[src/rtl/text_writer.sv]
// text_writer: sole writer of the character text RAM. Accepts an ASCII byte
// stream over valid/ready, keeps a cursor, and turns bytes into RAM writes.
// Control bytes: CR, LF, BS, FF (clear screen). No scrolling; rows wrap.
//
//   state | meaning
//   ------+--------------------------------------------------------------
//   IDLE  | in_ready high; a handshake latches the byte and moves to EXEC
//   EXEC  | one cycle; the byte's write is on the port, cursor is updated
//   CLEAR | busy high; one space written per cycle to every cell, 0..last
//
// The first cycle after reset release is a boot cycle: all outputs still hold
// their reset values while the FSM decides between CLEAR and IDLE. This lets
// the first CLEAR cycle already carry a write without exposing busy/in_ready
// while rstn is low.
module text_writer #(
  parameter int COLS           = 80,
  parameter int ROWS           = 30,
  parameter int addr_width     = 12,
  parameter int data_width     = 8,
  parameter bit CLEAR_ON_RESET = 1'b1
) (
  input  logic                  clk,
  input  logic                  rstn,
  input  logic [7:0]            in_data,
  input  logic                  in_valid,
  output logic                  in_ready,
  output logic [addr_width-1:0] waddr,
  output logic [data_width-1:0] wdata,
  output logic                  write_en,
  output logic [6:0]            cur_col,
  output logic [4:0]            cur_row,
  output logic                  busy
);

  if ((1 << addr_width) < COLS * ROWS) begin : g_bad_cfg
    $error("text_writer: addr_width too small for COLS*ROWS");
  end

  typedef enum logic [1:0] {
    IDLE  = 2'd0,
    EXEC  = 2'd1,
    CLEAR = 2'd2
  } state_t;

  localparam logic [6:0]            COL_LAST  = 7'(COLS - 1);
  localparam logic [4:0]            ROW_LAST  = 5'(ROWS - 1);
  localparam logic [addr_width-1:0] ADDR_LAST = addr_width'(COLS * ROWS - 1);
  localparam logic [addr_width-1:0] ROW_STEP  = addr_width'(COLS);
  localparam logic [addr_width-1:0] ADDR_ONE  = addr_width'(1);
  localparam logic [data_width-1:0] SPACE     = data_width'(8'h20);

  localparam logic [7:0] CH_BS = 8'h08;
  localparam logic [7:0] CH_LF = 8'h0A;
  localparam logic [7:0] CH_FF = 8'h0C;
  localparam logic [7:0] CH_CR = 8'h0D;

  state_t                  state_q;
  logic                    init_q;
  logic [7:0]              byte_q;
  logic [6:0]              col_q;
  logic [4:0]              row_q;
  logic [addr_width-1:0]   row_base_q;
  logic                    we_q;
  logic [addr_width-1:0]   waddr_q;
  logic [data_width-1:0]   wdata_q;

  logic                    print_in;
  logic                    print_q;
  logic                    col_wrap;
  logic [addr_width-1:0]   cur_addr;
  logic [addr_width-1:0]   bs_addr;
  logic [4:0]              row_d;
  logic [addr_width-1:0]   row_base_d;

  // Byte classification, cursor address (row_base + col) and next-row values.
  always_comb begin
    print_in   = (in_data >= 8'h20) && (in_data <= 8'h7E);
    print_q    = (byte_q >= 8'h20) && (byte_q <= 8'h7E);
    col_wrap   = (col_q == COL_LAST);
    cur_addr   = row_base_q + addr_width'(col_q);
    bs_addr    = row_base_q + addr_width'(col_q - 7'd1);
    row_d      = (row_q == ROW_LAST) ? 5'd0 : row_q + 5'd1;
    row_base_d = (row_q == ROW_LAST) ? '0 : row_base_q + ROW_STEP;
  end

  // Main FSM: latches bytes, registers the RAM write port, moves the cursor.
  always_ff @(posedge clk or negedge rstn) begin
    if (!rstn) begin
      state_q    <= IDLE;
      init_q     <= 1'b0;
      byte_q     <= '0;
      col_q      <= '0;
      row_q      <= '0;
      row_base_q <= '0;
      we_q       <= 1'b0;
      waddr_q    <= '0;
      wdata_q    <= '0;
    end else begin
      we_q <= 1'b0;
      if (!init_q) begin
        init_q <= 1'b1;
        if (CLEAR_ON_RESET) begin
          state_q <= CLEAR;
          we_q    <= 1'b1;
          waddr_q <= '0;
          wdata_q <= SPACE;
        end
      end else begin
        unique case (state_q)
          IDLE: begin
            if (in_valid) begin
              byte_q  <= in_data;
              state_q <= EXEC;
              // The write lands in the EXEC cycle, so it is set up here.
              if (print_in) begin
                we_q    <= 1'b1;
                waddr_q <= cur_addr;
                wdata_q <= data_width'(in_data);
              end else if (in_data == CH_BS && col_q != 7'd0) begin
                we_q    <= 1'b1;
                waddr_q <= bs_addr;
                wdata_q <= SPACE;
              end
            end
          end
          EXEC: begin
            state_q <= IDLE;
            if (print_q) begin
              if (col_wrap) begin
                col_q      <= '0;
                row_q      <= row_d;
                row_base_q <= row_base_d;
              end else begin
                col_q <= col_q + 7'd1;
              end
            end else begin
              case (byte_q)
                CH_CR: col_q <= '0;
                CH_LF: begin
                  col_q      <= '0;
                  row_q      <= row_d;
                  row_base_q <= row_base_d;
                end
                CH_BS: begin
                  if (col_q != 7'd0) col_q <= col_q - 7'd1;
                end
                CH_FF: begin
                  state_q <= CLEAR;
                  we_q    <= 1'b1;
                  waddr_q <= '0;
                  wdata_q <= SPACE;
                end
                default: ;
              endcase
            end
          end
          CLEAR: begin
            // waddr_q doubles as the clear counter.
            if (waddr_q == ADDR_LAST) begin
              state_q    <= IDLE;
              col_q      <= '0;
              row_q      <= '0;
              row_base_q <= '0;
            end else begin
              we_q    <= 1'b1;
              waddr_q <= waddr_q + ADDR_ONE;
            end
          end
          default: state_q <= IDLE;
        endcase
      end
    end
  end

  assign in_ready = init_q && (state_q == IDLE);
  assign busy     = (state_q == CLEAR);
  assign write_en = we_q;
  assign waddr    = waddr_q;
  assign wdata    = wdata_q;
  assign cur_col  = col_q;
  assign cur_row  = row_q;

endmodule

[config.mk]
export PLATFORM = asap7
export DESIGN_NAME = text_writer
export DESIGN_NICKNAME = d
export VERILOG_FILES = /design/src/rtl/text_writer.sv
export SDC_FILE = /design/constraint.sdc
export NUM_CORES = 1
export LEC_CHECK = 0
export ABC_AREA = 1
export BUFFER_PORTS_ARGS = -buffer_cell BUFx3_ASAP7_75t_R
export CAP_MARGIN = 10
export CORE_MARGIN = 1.5
export CORE_UTILIZATION = 34
export CORNER = WC
export CTS_CLUSTER_SIZE = 30
export DETAILED_ROUTE_END_ITERATION = 16
export GPL_TIMING_DRIVEN = 0
export HOLD_SLACK_MARGIN = 12.0
export PLACE_DENSITY_LB_ADDON = 0.2
export SLEW_MARGIN = 10
export SYNTH_ARGS = -nofsm -noshare
export SYNTH_HDL_FRONTEND = slang
export SYNTH_SLANG_ARGS = --single-unit
[constraint.sdc]
# times in ps, capacitances in fF
create_clock -name clk -period 590 [get_ports clk]
set_input_delay 29.5 -clock clk [delete_from_list [all_inputs] [get_ports clk]]
set_output_delay 29.5 -clock clk [all_outputs]
set_load 0.5 [all_outputs]
* After elaboration in Yosys (flattened, before gate mapping)
Index checks and enable logic that the tools add are counted.
Word-level totals: input port bits 11, register bits after elaboration 56, memory bits (writable) 0, memories 0, logic and storage cells 105, output and inout port bits 35, latch bits 0, memory bits (read-only) 0
Operators by class: div/mod/pow operators 0, equal/unequal tests 23, multipliers 0, muxes and demuxes 47, reduce and logical (&&, ||, !) cells 14, shifts and indexed selects 0, add/subtract/negate cells 8, bitwise logic cells 0, $lt $le $gt $ge 4
Operator list (number):
- $mux 12 | 12
- $mux 8 | 6
- $eq 8x4->1 const B | 5
- $pmux 12 s3 | 1
- $mux 7 | 4
- $pmux 7 s2 | 2
- $mux 5 | 5
- $pmux 12 s2 | 1
- $ge 8x6->1 const B | 2
- $le 8x7->1 const B | 2
- $pmux 8 s2 | 1
- $reduce_and 5->1 | 3
- $add 12x1->12 const B | 1
- $add 12x12->12 | 1
- $add 12x7->12 | 1
- $add 12x7->12 const B | 1
- $eq 12x12->1 const B | 1
- $ne 3x3->1 const B | 4
- $ne 4x4->1 const B | 3
- $mux 2 | 5
- $pmux 5 s2 | 1
- $ne 3x2->1 const B | 3
- $sub 7x1->8 const B | 1
- $add 7x1->7 const B | 1
- other kinds (20) | 29

* Logic depth before layout (Yosys ltp)
Gate-level depths: netlist (run 1).
word-level depth 7, depth in mapped cells 13, gate-level depth less buffers 13

* Worst setup path after synthesis (run 1)
OpenSTA, ideal clock, no wires.
kind flip-flop to flip-flop, start point register col_q[0] (netlist: cur_col[0]), end point register waddr_q[8] (netlist: waddr[8]), arrival 495.8 ps, cell stages (with the launch flop) 13, period minus slack after synthesis 533.8 ps, setup slack 56.2 ps, library setup time 38.0 ps, buffers on the path 0, path through DFFASRHQNx1 -> NAND2x2 -> NOR2x2 -> NAND2x2 -> NOR2x2 -> NAND2x2 -> XOR2x2 -> INVx4 -> OAI21x1 -> OAI21x1 -> XNOR2x1 -> AOI21x1 -> OAI21x1
On the way: longest elaborated chain between the ends 7
Ends and longest elaborated chain:
- start: declaration | RTL line 60 | logic [6:0] col_q;
- start signal: assignment | RTL line 134 | col_q <= col_q + 7'd1;
- start signal: assignment | RTL line 145 | if (col_q != 7'd0) col_q <= col_q - 7'd1;
- $sub 7x1->8 | RTL line 81 | bs_addr = row_base_q + addr_width'(col_q - 7'd1);
- $add 12x12->12 | RTL line 81
- $mux 12 | RTL line 119 | end else if (in_data == CH_BS && col_q != 7'd0) begin
- $mux 12 | RTL line 115 | if (print_in) begin
- $mux 12 | RTL line 111 | if (in_valid) begin
- $pmux 12 s3 | RTL line 109 | unique case (state_q)
- $mux 12 | RTL line 100 | if (!init_q) begin
- end signal: assignment | RTL line 117 | waddr_q <= cur_addr;
- end signal: assignment | RTL line 121 | waddr_q <= bs_addr;
- end signal: assignment | RTL line 166 | waddr_q <= waddr_q + ADDR_ONE;
- end: declaration | RTL line 64 | logic [addr_width-1:0] waddr_q;
Parallel ways exist; a longest one is shown, timed or not. The select of a mux whose other input is x is not followed. A chain may end at the register's enable or synchronous reset.

* Worst setup path in the final report (run 1)
start point register col_q[2] (netlist: cur_col[2]), end point register waddr_q[8] (netlist: waddr[8])
The elaborated chain is that of the path after synthesis.

==> results of run 1 <==
## kinds of logic (layout without fill, tap and decap cells)
kind of cell / count (synthesis) / count (layout) / synth area share, %
flops: 51 / 51 / 31.51
compound gates: 134 / 134 / 23.72
xor+xnor: 20 / 20 / 5.252
buf+inv: 100 / 173 / 9.030
other cells: 2 / 53 / 0.1426
simple gates: 196 / 196 / 30.35
## what timing repair did
action,4_1_cts,5_1_grt
setup buffers,0,6
endpoints found under the hold margin,66,1
setup endpoints to repair,0,2
hold buffers,14,1
## power groups by stage
stage               Combinational (uW)  Sequential [uW]  Clock (uW)
finish                            85.5             60.9        44.7
global route                      90.4             61.3        48.4
CTS                               84.4             61.0        45.7
detailed placement                82.9             62.7           0
global placement                  82.5             62.7           0
floorplan                         68.6             62.1           0
## final timing paths
path / startpoint / endpoint / slack, ps / cells after the start
hold reg to reg: waddr[6]$_DFFE_PN0P_ / waddr[6]$_DFFE_PN0P_ / 84 / 1
min in group asynchronous: rstn / wdata[3]$_DFFE_PN0P_ / 32 / 5
hold / removal: in_data[0] / byte_q[0]$_DFFE_PN0P_ / 18 / 4
setup / recovery: cur_col[2]$_DFFE_PN0P_ / waddr[8]$_DFFE_PN0P_ / 28 / 12
setup reg to reg: cur_col[2]$_DFFE_PN0P_ / waddr[8]$_DFFE_PN0P_ / 28 / 12
max in group asynchronous: rstn / cur_col[2]$_DFFE_PN0P_ / 515 / 5
## sequential cells by signal, indices dropped and copies added (netlist names)
register and cells:
row_base_q 8, cur_row 5, wdata 7, state_q 2
waddr 12, cur_col 7, init_q 1, write_en 1
byte_q 8
## cell type report
type | count | area, um^2
Multi-Input combinational cell | 350 | 36.41
Fill cell | 967 | 104.4
Sequential cell | 51 | 19.33
Tap cell | 98 | 2.858
Tie cell | 53 | 2.318
Buffer | 13 | 1.429
Clock inverter | 3 | 0.2916
Timing Repair Buffer | 65 | 5.497
Inverter | 87 | 4.112
Clock buffer | 5 | 0.5103
## placed cells by master (no fill, tap or decap), types with 19 or more instances in the layout
master       instances
AND2x2              28
AND3x1              28
AO21x1              42
AOI21x1             27
BUFx2               26
BUFx3               45
DFFASRHQNx1         51
INVx1               71
NAND2x1             58
NOR2x1              40
OAI21x1             37
TIEHIx1             52
XOR2x2              19
## layer usage
| layer | vias up | share of wire, % | GRT usage (%) |
|---|---|---|---|
| M4 | 42 | 5.7 | 1.500 |
| M5 | 0 | 3.2 | 1.508 |
| M3 | 178 | 49 | 11.79 |
| M1 | 1807 | - | - |
| M2 | 2554 | 42 | 13.96 |
| M6 | 0 | 0 | 0 |
| M7 | - | 0 | 0 |
## per-stage QoR
step | power [uW] | hold slack (ps) | cell area [um^2]
2_1_floorplan | 130.7 | 1.252 | 63.58
3_3_place_gp | 145.2 | 74.53 | 70.29
3_5_place_dp | 145.6 | 74.65 | 70.29
4_1_cts | 191.1 | 13.67 | 72.21
5_1_grt | 200.1 | 12.98 | 72.75
6_report | 191.1 | 18.16 | 72.75
## critical path: stages, from the launching register on
cell and delay (ps):
DFFASRHQNx1 126, NAND2x1 48, NOR2x2 35, NAND2x2 33, NOR2x2 30, NAND2x2 43
XOR2x2 69, INVx4 19, OAI21x1 22, OAI21x1 26, XNOR2x1 40, AOI21x1 19
OAI21x1 21
==> run summary, run 1 <==
status: finished clean
clock sink count: 51
dpl cells: 696
ys flop type: DFFASRHQNx1
Yosys reg bits: 51
Vias/cell: 6.319
cell with the most instances after synthesis: INVx1
RD Place Congestion: 0.5504
fin cells: 725
CP Data Required Time: 653 ps
GR Overflow Total: 0
vias in the first global route: 4222
Clock Power Share: 23.4%
share of cells above drive strength 1: 29.67%
minimum clock period after layout: 561.9 ps
Final Core Density: 41.06%
CP Class: register to register
unrepaired setup endpoints after global routing: no
leakage power: 0.8665 uW
Hold Violations, Final: 0
M4 WL post-DR: 74 um
period utilisation layout: 95.23%
Setup TNS: 0 ps
CTS buffer count: 5
P_sw: 82.87 uW
via count: 4581
I/O pins: 46
Hold Crit Class: primary input to register
clk slew on worst S/H paths: 46 ps
Slew @ Worst Pin: 163.2 ps
Cells after Synth: 503
Die W: 16.43 um
Root Driver: BUFx4
Post-DRT Antenna Nets: 0
Flop pwr share: 31.9%
Synth cell types: 40
Clock Path Buffers: 2
Mapped Area: 61.35 um^2
nets: 637
largest net degree at the start of global routing: 52
input/output buffers: 44
Placeable Area: 177.2 um^2
First DRT Iteration DRCs: 82
Internal: 107.4 uW
Sw Share: 43.36%
dpl hpwl: 1015 um
ANT cells: 0
Setup WS post-layout: 28.11 ps
clk_skew: 6.278 ps
Max Transition Viols Final: 0
warnings from Yosys: 1
global-route wire length before repair: 2056 um
routed length on M2: 539 um
worst-skew pair later-pin latency: 90 ps
Synth area leaders: DFFASRHQNx1, NAND2x1, OAI21x1
FFs w/ async S/R, synth: 100.0%
power per cell area: 2627 mW/mm^2
Die ar.: 270.0 um^2
Combinational Power Share: 44.7%
Relative slew margins: 49.01%
Max-Cap Viols: 0
syn_area_per_cell: 0.1220 um^2
Max Fclk: 1780 MHz
sequential cell area fraction in the yosys report: 31.51%
Site Rows: 49
WL final: 1294 um
Starting Density: 34.63%
Worst Path Arrival: 625 ps
Post-synth top cells: INVx1, NAND2x1, DFFASRHQNx1
cell taking the most area after synthesis: DFFASRHQNx1
CTS tree: built
drt drc: 0
area grow syn2layout: 18.58%
final setup violating endpoints: 0
Initial DRT Pass Iterations: 3
GRT Util Overall: 5.924%
post-synth top area share: 31.51%
htree depth: 2
Wirelength per Cell: 1.785 um
CP startpoint kind: register
height of the die: 16.43 um
CP endpoint kind: register
M3 Wirelength: 638 um
crit path max fanout: 9
worst-case vdd ir drop: 1093 uV
setup slack after placement: 15.20 ps
Power figures use the tool's default switching activity.
==> inputs of run 2 (changes only) <==
--- a/config.mk
+++ b/config.mk
@@ -8,6 +8,8 @@
 export ABC_AREA = 1
 export BUFFER_PORTS_ARGS = -buffer_cell BUFx3_ASAP7_75t_R
 export CAP_MARGIN = 10
+export CELL_PAD_IN_SITES_DETAIL_PLACEMENT = 1
+export CELL_PAD_IN_SITES_GLOBAL_PLACEMENT = 2
 export CORE_MARGIN = 1.5
 export CORE_UTILIZATION = 34
 export CORNER = WC
==> run 2 against run 1 <==
Against the previous run: worst setup slack got worse by 3.2 ps; die area is the same; critical path depth is the same; largest cell class unchanged; combinational power down 0.5%; clock skew rose by 2.7 ps; routed wire length grew 8.2%; via count down 0.28%; largest power group unchanged; critical path type unchanged.
==> run summary, run 2 (same netlist as run 1, synthesis figures left out) <==
M4 WL post-DR: 61 um (-18%)
worst-case vdd ir drop: 1052 uV (-3.7%)
setup slack, reg-to-reg: 25 ps (-3 ps)
Vias/cell: 6.309 (-0.15%)
clk_skew: 8.931 ps (+2.654 ps)
I/O pins: 46 (unchanged)
global-route wire length before repair: 2266 um (+10%)
power per cell area: 2620 mW/mm^2 (-0.28%)
area grow syn2layout: 18.87%
minimum clock period after layout: 565.0 ps (+3.161 ps)
reg2reg start: cur_col[1]$_DFFE_PN0P_
Clock Path Buffers: 2 (unchanged)
nets: 636 (-0.16%)
CP Data Required Time: 652 ps (about the same)
Min-Delay Path Depth: 4 (unchanged)
leakage power: 0.8684 uW (+0.22%)
height of the die: 16.43 um (unchanged)
Starting Density: 34.63% (unchanged)
Hold Violations, Final: 0 (unchanged)
unrepaired setup endpoints after global routing: yes
htree depth: 2 (unchanged)
routed length on M2: 616 um (+14%)
cell area after layout: 72.93 um^2 (+0.24%)
via count: 4568 (-0.28%)
CP startpoint kind: register
status: finished clean
Max Fclk: 1770 MHz (-0.56%)
ANT cells: 0 (unchanged)
Max-Cap Viols: 0 (unchanged)
Fin Hold WS: 16.85 ps (-1.311 ps)
drt drc: 0 (unchanged)
Placeable Area: 177.2 um^2 (unchanged)
Wirelength per Cell: 1.934 um (+8.3%)
Setup TNS: 0 ps (unchanged)
max FFs per register: 12 (unchanged)
CTS buffer count: 5 (unchanged)
CP endpoint kind: register
GR Overflow Total: 0 (unchanged)
Hold Crit Class: primary input to register
commonest non-fill, non-tap cell in the layout: INVx1
Final Core Density: 41.16% (+0.099 points)
period utilisation layout: 95.77% (+0.54 points)
final setup violating endpoints: 0 (unchanged)
reg2reg end: waddr[8]$_DFFE_PN0P_
area of placed instances: 70.29 um^2 (unchanged)
M3 Wirelength: 676 um (+6.0%)
worst-skew pair later-pin latency: 91 ps (about the same)
clk slew on worst S/H paths: 47 ps (about the same)
reg2reg path depth: 12 (unchanged)
crit path max fanout: 10 (+1)
Die ar.: 270.0 um^2 (unchanged)
Post-DRT Antenna Nets: 0 (unchanged)
largest net degree at the start of global routing: 52 (unchanged)
WL final: 1400 um (+8.2%)
most frequent cells in the layout: INVx1, NAND2x1, TIEHIx1, DFFASRHQNx1, BUFx3
Site Rows: 49 (unchanged)
input/output buffers: 44 (unchanged)
fin cells: 724 (-0.14%)
RD Place Congestion: 0.5504 (unchanged)
Max Transition Viols Final: 0 (unchanged)
share of cells above drive strength 1: 29.55% (-0.11 points)
WHS Endpoint: byte_q[7]$_DFFE_PN0P_
CP Class: register to register
CTS tree: built
clock sink count: 51 (unchanged)
Relative slew margins: 49.00% (about the same)
Root Driver: BUFx4
Worst Path Arrival: 627 ps (+3 ps)
vias in the first global route: 4532 (+7.3%)
Slew @ Worst Pin: 163.2 ps (+0.03937 ps)
dpl hpwl: 1128 um (+11%)
dpl cells: 696 (unchanged)
Die W: 16.43 um (unchanged)
Initial DRT Pass Iterations: 2 (-1)
hold_sp: in_data[7]
First DRT Iteration DRCs: 87 (+6.1%)
GRT Util Overall: 6.507% (+0.58 points)
-- run 2: repair_timing --
item                                   4_1_cts  5_1_grt
setup endpoints to repair                    1       14
endpoints found under the hold margin       66        0
setup buffers                                2        4
hold buffers                                14        0
-- run 2: power by group --
| group | internal, uW | leakage [uW] | total, uW | switching, uW |
|---|---|---|---|---|
| logic | 36.2 | 0.753 | 85.1 | 48.2 |
| registers | 55.9 | 0.101 | 60.8 | 4.75 |
| clock network | 15.2 | 0.0140 | 45.2 | 30.0 |
-- run 2: critical path, stage by stage (launching register included) --
cell and delay [ps]:
DFFASRHQNx1 126, NAND2x2 45, NOR2x2 36, NAND2x2 33, NOR2x2 30, NAND2x2 46, XOR2x2 69, INVx4 19
OAI21x1 23, OAI21x1 26, XNOR2x1 40, AOI21x1 19, OAI21x1 23
-- run 2: cell type report --
cell class                      instances  area, um^2
Clock inverter                          3      0.5395
Fill cell                            1215       104.2
Buffer                                 13       1.429
Sequential cell                        51       19.33
Tie cell                               53       2.318
Multi-Input combinational cell        350       36.41
Inverter                               87       4.112
Timing Repair Buffer                   64       5.424
Clock buffer                            5      0.5103
Tap cell                               98       2.858
-- run 2: metrics by stage --
step / total power, uW / worst slack, ps
6_report: 191.1 / 24.95
5_1_grt: 201.5 / -2.023
4_1_cts: 193.9 / 3.705
3_5_place_dp: 146.4 / 1.153
3_3_place_gp: 145.6 / 5.584
2_1_floorplan: 130.7 / 56.19
-- run 2: per-layer routing --
metal,global-route usage (%),share of wire [%]
M7,0,0
M6,0,0
M5,1.538,3.1
M4,1.574,4.4
M3,13.04,48
M2,15.41,44
-- run 2: how the worst max path moves through the flow --
stage                            from                    to  slack (ps)  cells past startpoint
3_3_place_gp   cur_col[0]$_DFFE_PN0P_  waddr[8]$_DFFE_PN0P_           6                     12
4_1_cts        cur_col[1]$_DFFE_PN0P_  waddr[8]$_DFFE_PN0P_           4                     12
2_1_floorplan  cur_col[0]$_DFFE_PN0P_  waddr[8]$_DFFE_PN0P_          56                     12
3_5_place_dp   cur_col[0]$_DFFE_PN0P_  waddr[8]$_DFFE_PN0P_           1                     12
6_report       cur_col[1]$_DFFE_PN0P_  waddr[8]$_DFFE_PN0P_          25                     12
5_1_grt        cur_col[1]$_DFFE_PN0P_  waddr[8]$_DFFE_PN0P_          -2                     12
==> inputs of run 3 (changes only) <==
--- a/config.mk
+++ b/config.mk
@@ -10,7 +10,7 @@
 export CAP_MARGIN = 10
 export CELL_PAD_IN_SITES_DETAIL_PLACEMENT = 1
 export CELL_PAD_IN_SITES_GLOBAL_PLACEMENT = 2
-export CORE_MARGIN = 1.5
+export CORE_MARGIN = 1.2
 export CORE_UTILIZATION = 34
 export CORNER = WC
 export CTS_CLUSTER_SIZE = 30
==> constraint.sdc (replaced) <==
# times in ps, capacitances in fF
create_clock -name clk -period 670 [get_ports clk]
set_input_delay 33.5 -clock clk [delete_from_list [all_inputs] [get_ports clk]]
set_output_delay 33.5 -clock clk [all_outputs]
set_load 0.5 [all_outputs]
==> run 3 against run 2 <==
Against the previous run: register-to-register slack improved by 64 ps; clock power down 10%; final cell count decreased by 0.97%; die area fell by 7.2%; routed wire length down 3.4%; count of clock-buffer cells in the layout is 1 higher; critical endpoint unchanged; largest power group unchanged.
==> run summary, run 3 (same netlist as run 1, synthesis figures left out) <==
Crit-path slowest cell: DFFASRHQNx1
CP endpoint kind: register
Vias/cell: 6.266 (-0.68%)
via count: 4493 (-1.6%)
I/O pins: 46 (unchanged)
nets: 629 (-1.1%)
CTS tree: built
drt drc: 0 (unchanged)
critical path's top delay family: simple AND/OR/NAND/NOR gates
Root Driver: BUFx4
RD Place Congestion: 0.5423 (-1.5%)
leakage power: 0.8553 uW (-1.5%)
final setup violating endpoints: 0 (unchanged)
largest net degree at the start of global routing: 44 (-15%)
Max Fclk: 1720 MHz (-2.8%)
CP Class: register to register
Die ar.: 250.7 um^2 (-7.2%)
First DRT Iteration DRCs: 77 (-11%)
dpl hpwl: 1107 um (-1.9%)
Wirelength per Cell: 1.887 um (-2.4%)
Site Rows: 49 (unchanged)
Placeable Area: 176.5 um^2 (-0.40%)
routed length on M2: 604 um (-1.9%)
Hold Violations, Final: 0 (unchanged)
global-route wire length before repair: 2191 um (-3.3%)
input/output buffers: 44 (unchanged)
power per cell area: 2329 mW/mm^2 (-11%)
Die W: 15.83 um (-3.7%)
unrepaired setup endpoints after global routing: no
Fin Hold WS: 21.87 ps (+5.022 ps)
Starting Density: 34.77% (+0.14 points)
status: finished clean
height of the die: 15.83 um (-3.7%)
vias in the first global route: 4438 (-2.1%)
Max Transition Viols Final: 0 (unchanged)
WL final: 1353 um (-3.4%)
Max-Cap Viols: 0 (unchanged)
Relative slew margins: 31.80% (-17 points)
Buf/Inv on CP: 1 (unchanged)
Hold Crit Class: primary input to asynchronous set/reset pin
max FFs per register: 12 (unchanged)
ANT cells: 0 (unchanged)
crit path max fanout: 10 (unchanged)
cells along the critical path: NAND2x2 > NOR2x2 > NAND2x2 > NOR2x2 > NAND2x2 > XOR2x2 > INVx4 > OAI21x1 > OAI21x1 > XNOR2x1 > AOI21x1 > OAI21x1
Slew @ Worst Pin: 218.2 ps (+55.04 ps)
Post-DRT Antenna Nets: 0 (unchanged)
GRT Util Overall: 6.774% (+0.27 points)
M3 Wirelength: 651 um (-3.7%)
CTS buffer count: 5 (unchanged)
Setup TNS: 0 ps (unchanged)
commonest non-fill, non-tap cell in the layout: INVx1
CP startpoint kind: register
worst-case vdd ir drop: 897.5 uV (-15%)
GR Overflow Total: 0 (unchanged)
CP Data Required Time: 729 ps (+77 ps)
area grow syn2layout: 17.54%
Clock Path Buffers: 2 (unchanged)
Initial DRT Pass Iterations: 4 (+2)
clk slew on worst S/H paths: 46 ps (about the same)
most frequent cells in the layout: INVx1, NAND2x1, TIEHIx1, DFFASRHQNx1, BUFx3
Worst Path Arrival: 640 ps (+13 ps)
# fillers: 1179 (-3.0%)
share of cells above drive strength 1: 28.59% (-0.96 points)
worst-skew pair later-pin latency: 88 ps (-2 ps)
critical path depth in cells: 12 (unchanged)
clock sink count: 51 (unchanged)
area of the multi-input gates: 36.39 um^2 (about the same)
minimum clock period after layout: 581.3 ps (+16.21 ps)
crit-path max cell delay: 138 ps (+12 ps)
FF/Latch Area: 19.33 um^2 (unchanged)
clk_skew: 6.806 ps (-2.125 ps)
period utilisation layout: 86.76% (-9.0 points)
reg2reg path depth: 12 (unchanged)
htree depth: 2 (unchanged)
M4 WL post-DR: 64 um (+4.9%)
## run 3: area by class of cell
class / count / share of cell area (%)
Tap cell: 98 / 3.963
Inverter: 87 / 5.702
Buffer: 13 / 1.981
Tie cell: 53 / 3.215
Multi-Input combinational cell: 350 / 50.47
Clock buffer: 6 / 0.9503
Clock inverter: 2 / 0.2628
Timing Repair Buffer: 57 / 6.652
Sequential cell: 51 / 26.81
## run 3: path summary, 6_finish.rpt
check	endpoint	slack (ps)	start
setup / recovery	waddr[8]$_DFFE_PN0P_	89	cur_col[1]$_DFFE_PN0P_
hold / removal	wdata[5]$_DFFE_PN0P_	22	rstn
setup reg to reg	waddr[8]$_DFFE_PN0P_	89	cur_col[1]$_DFFE_PN0P_
hold reg to reg	waddr[6]$_DFFE_PN0P_	86	waddr[6]$_DFFE_PN0P_
max in group asynchronous	waddr[4]$_DFFE_PN0P_	522	rstn
min in group clk	byte_q[2]$_DFFE_PN0P_	24	in_data[2]
## run 3: what timing repair did
item                      in CTS  in global routing
hold buffers                  13                  0
resized for setup              0                  0
hold endpoints to repair      66                  0
setup buffers                  0                  0
## run 3: stage by stage
stage	total power (uW)	area [um^2]	utilization (%)	setup slack [ps]	std cells
detailed placement	128.7	70.29	39.83	90.43	696
floorplan	115.2	63.58	-	136.2	554
global route	176.8	72.11	40.87	66.45	717
finish	168.0	72.11	40.87	88.74	717
CTS	170.4	72.11	40.87	85.30	717
global placement	128.1	70.29	39.83	94.73	696
## run 3: worst register-to-register path: cells and delay by family, from the launching register on
family | cells | stage delay (ps)
simple gates | 5 | 197
flops | 1 | 138
xor+xnor | 2 | 109
compound gates | 4 | 88
buf+inv | 1 | 20
## run 3: routing by layer
metal  up-vias  GRT usage [%]  part of all wire, %
M6           0              0                    0
M4          33          1.600                  4.7
M3         126          13.45                   48
M7           -              0                    0
M2        2542          16.53                   45
M5           0          1.254                  2.4
M1        1792              -                    -
## run 3: power by group
part | switching (uW) | internal (uW) | leakage (uW) | total [uW]
logic | 41.7 | 31.1 | 0.739 | 73.6
clock network | 24.5 | 16.0 | 0.0147 | 40.5
registers | 4.52 | 49.3 | 0.101 | 53.9
total | 70.8 | 96.4 | 0.855 | 168
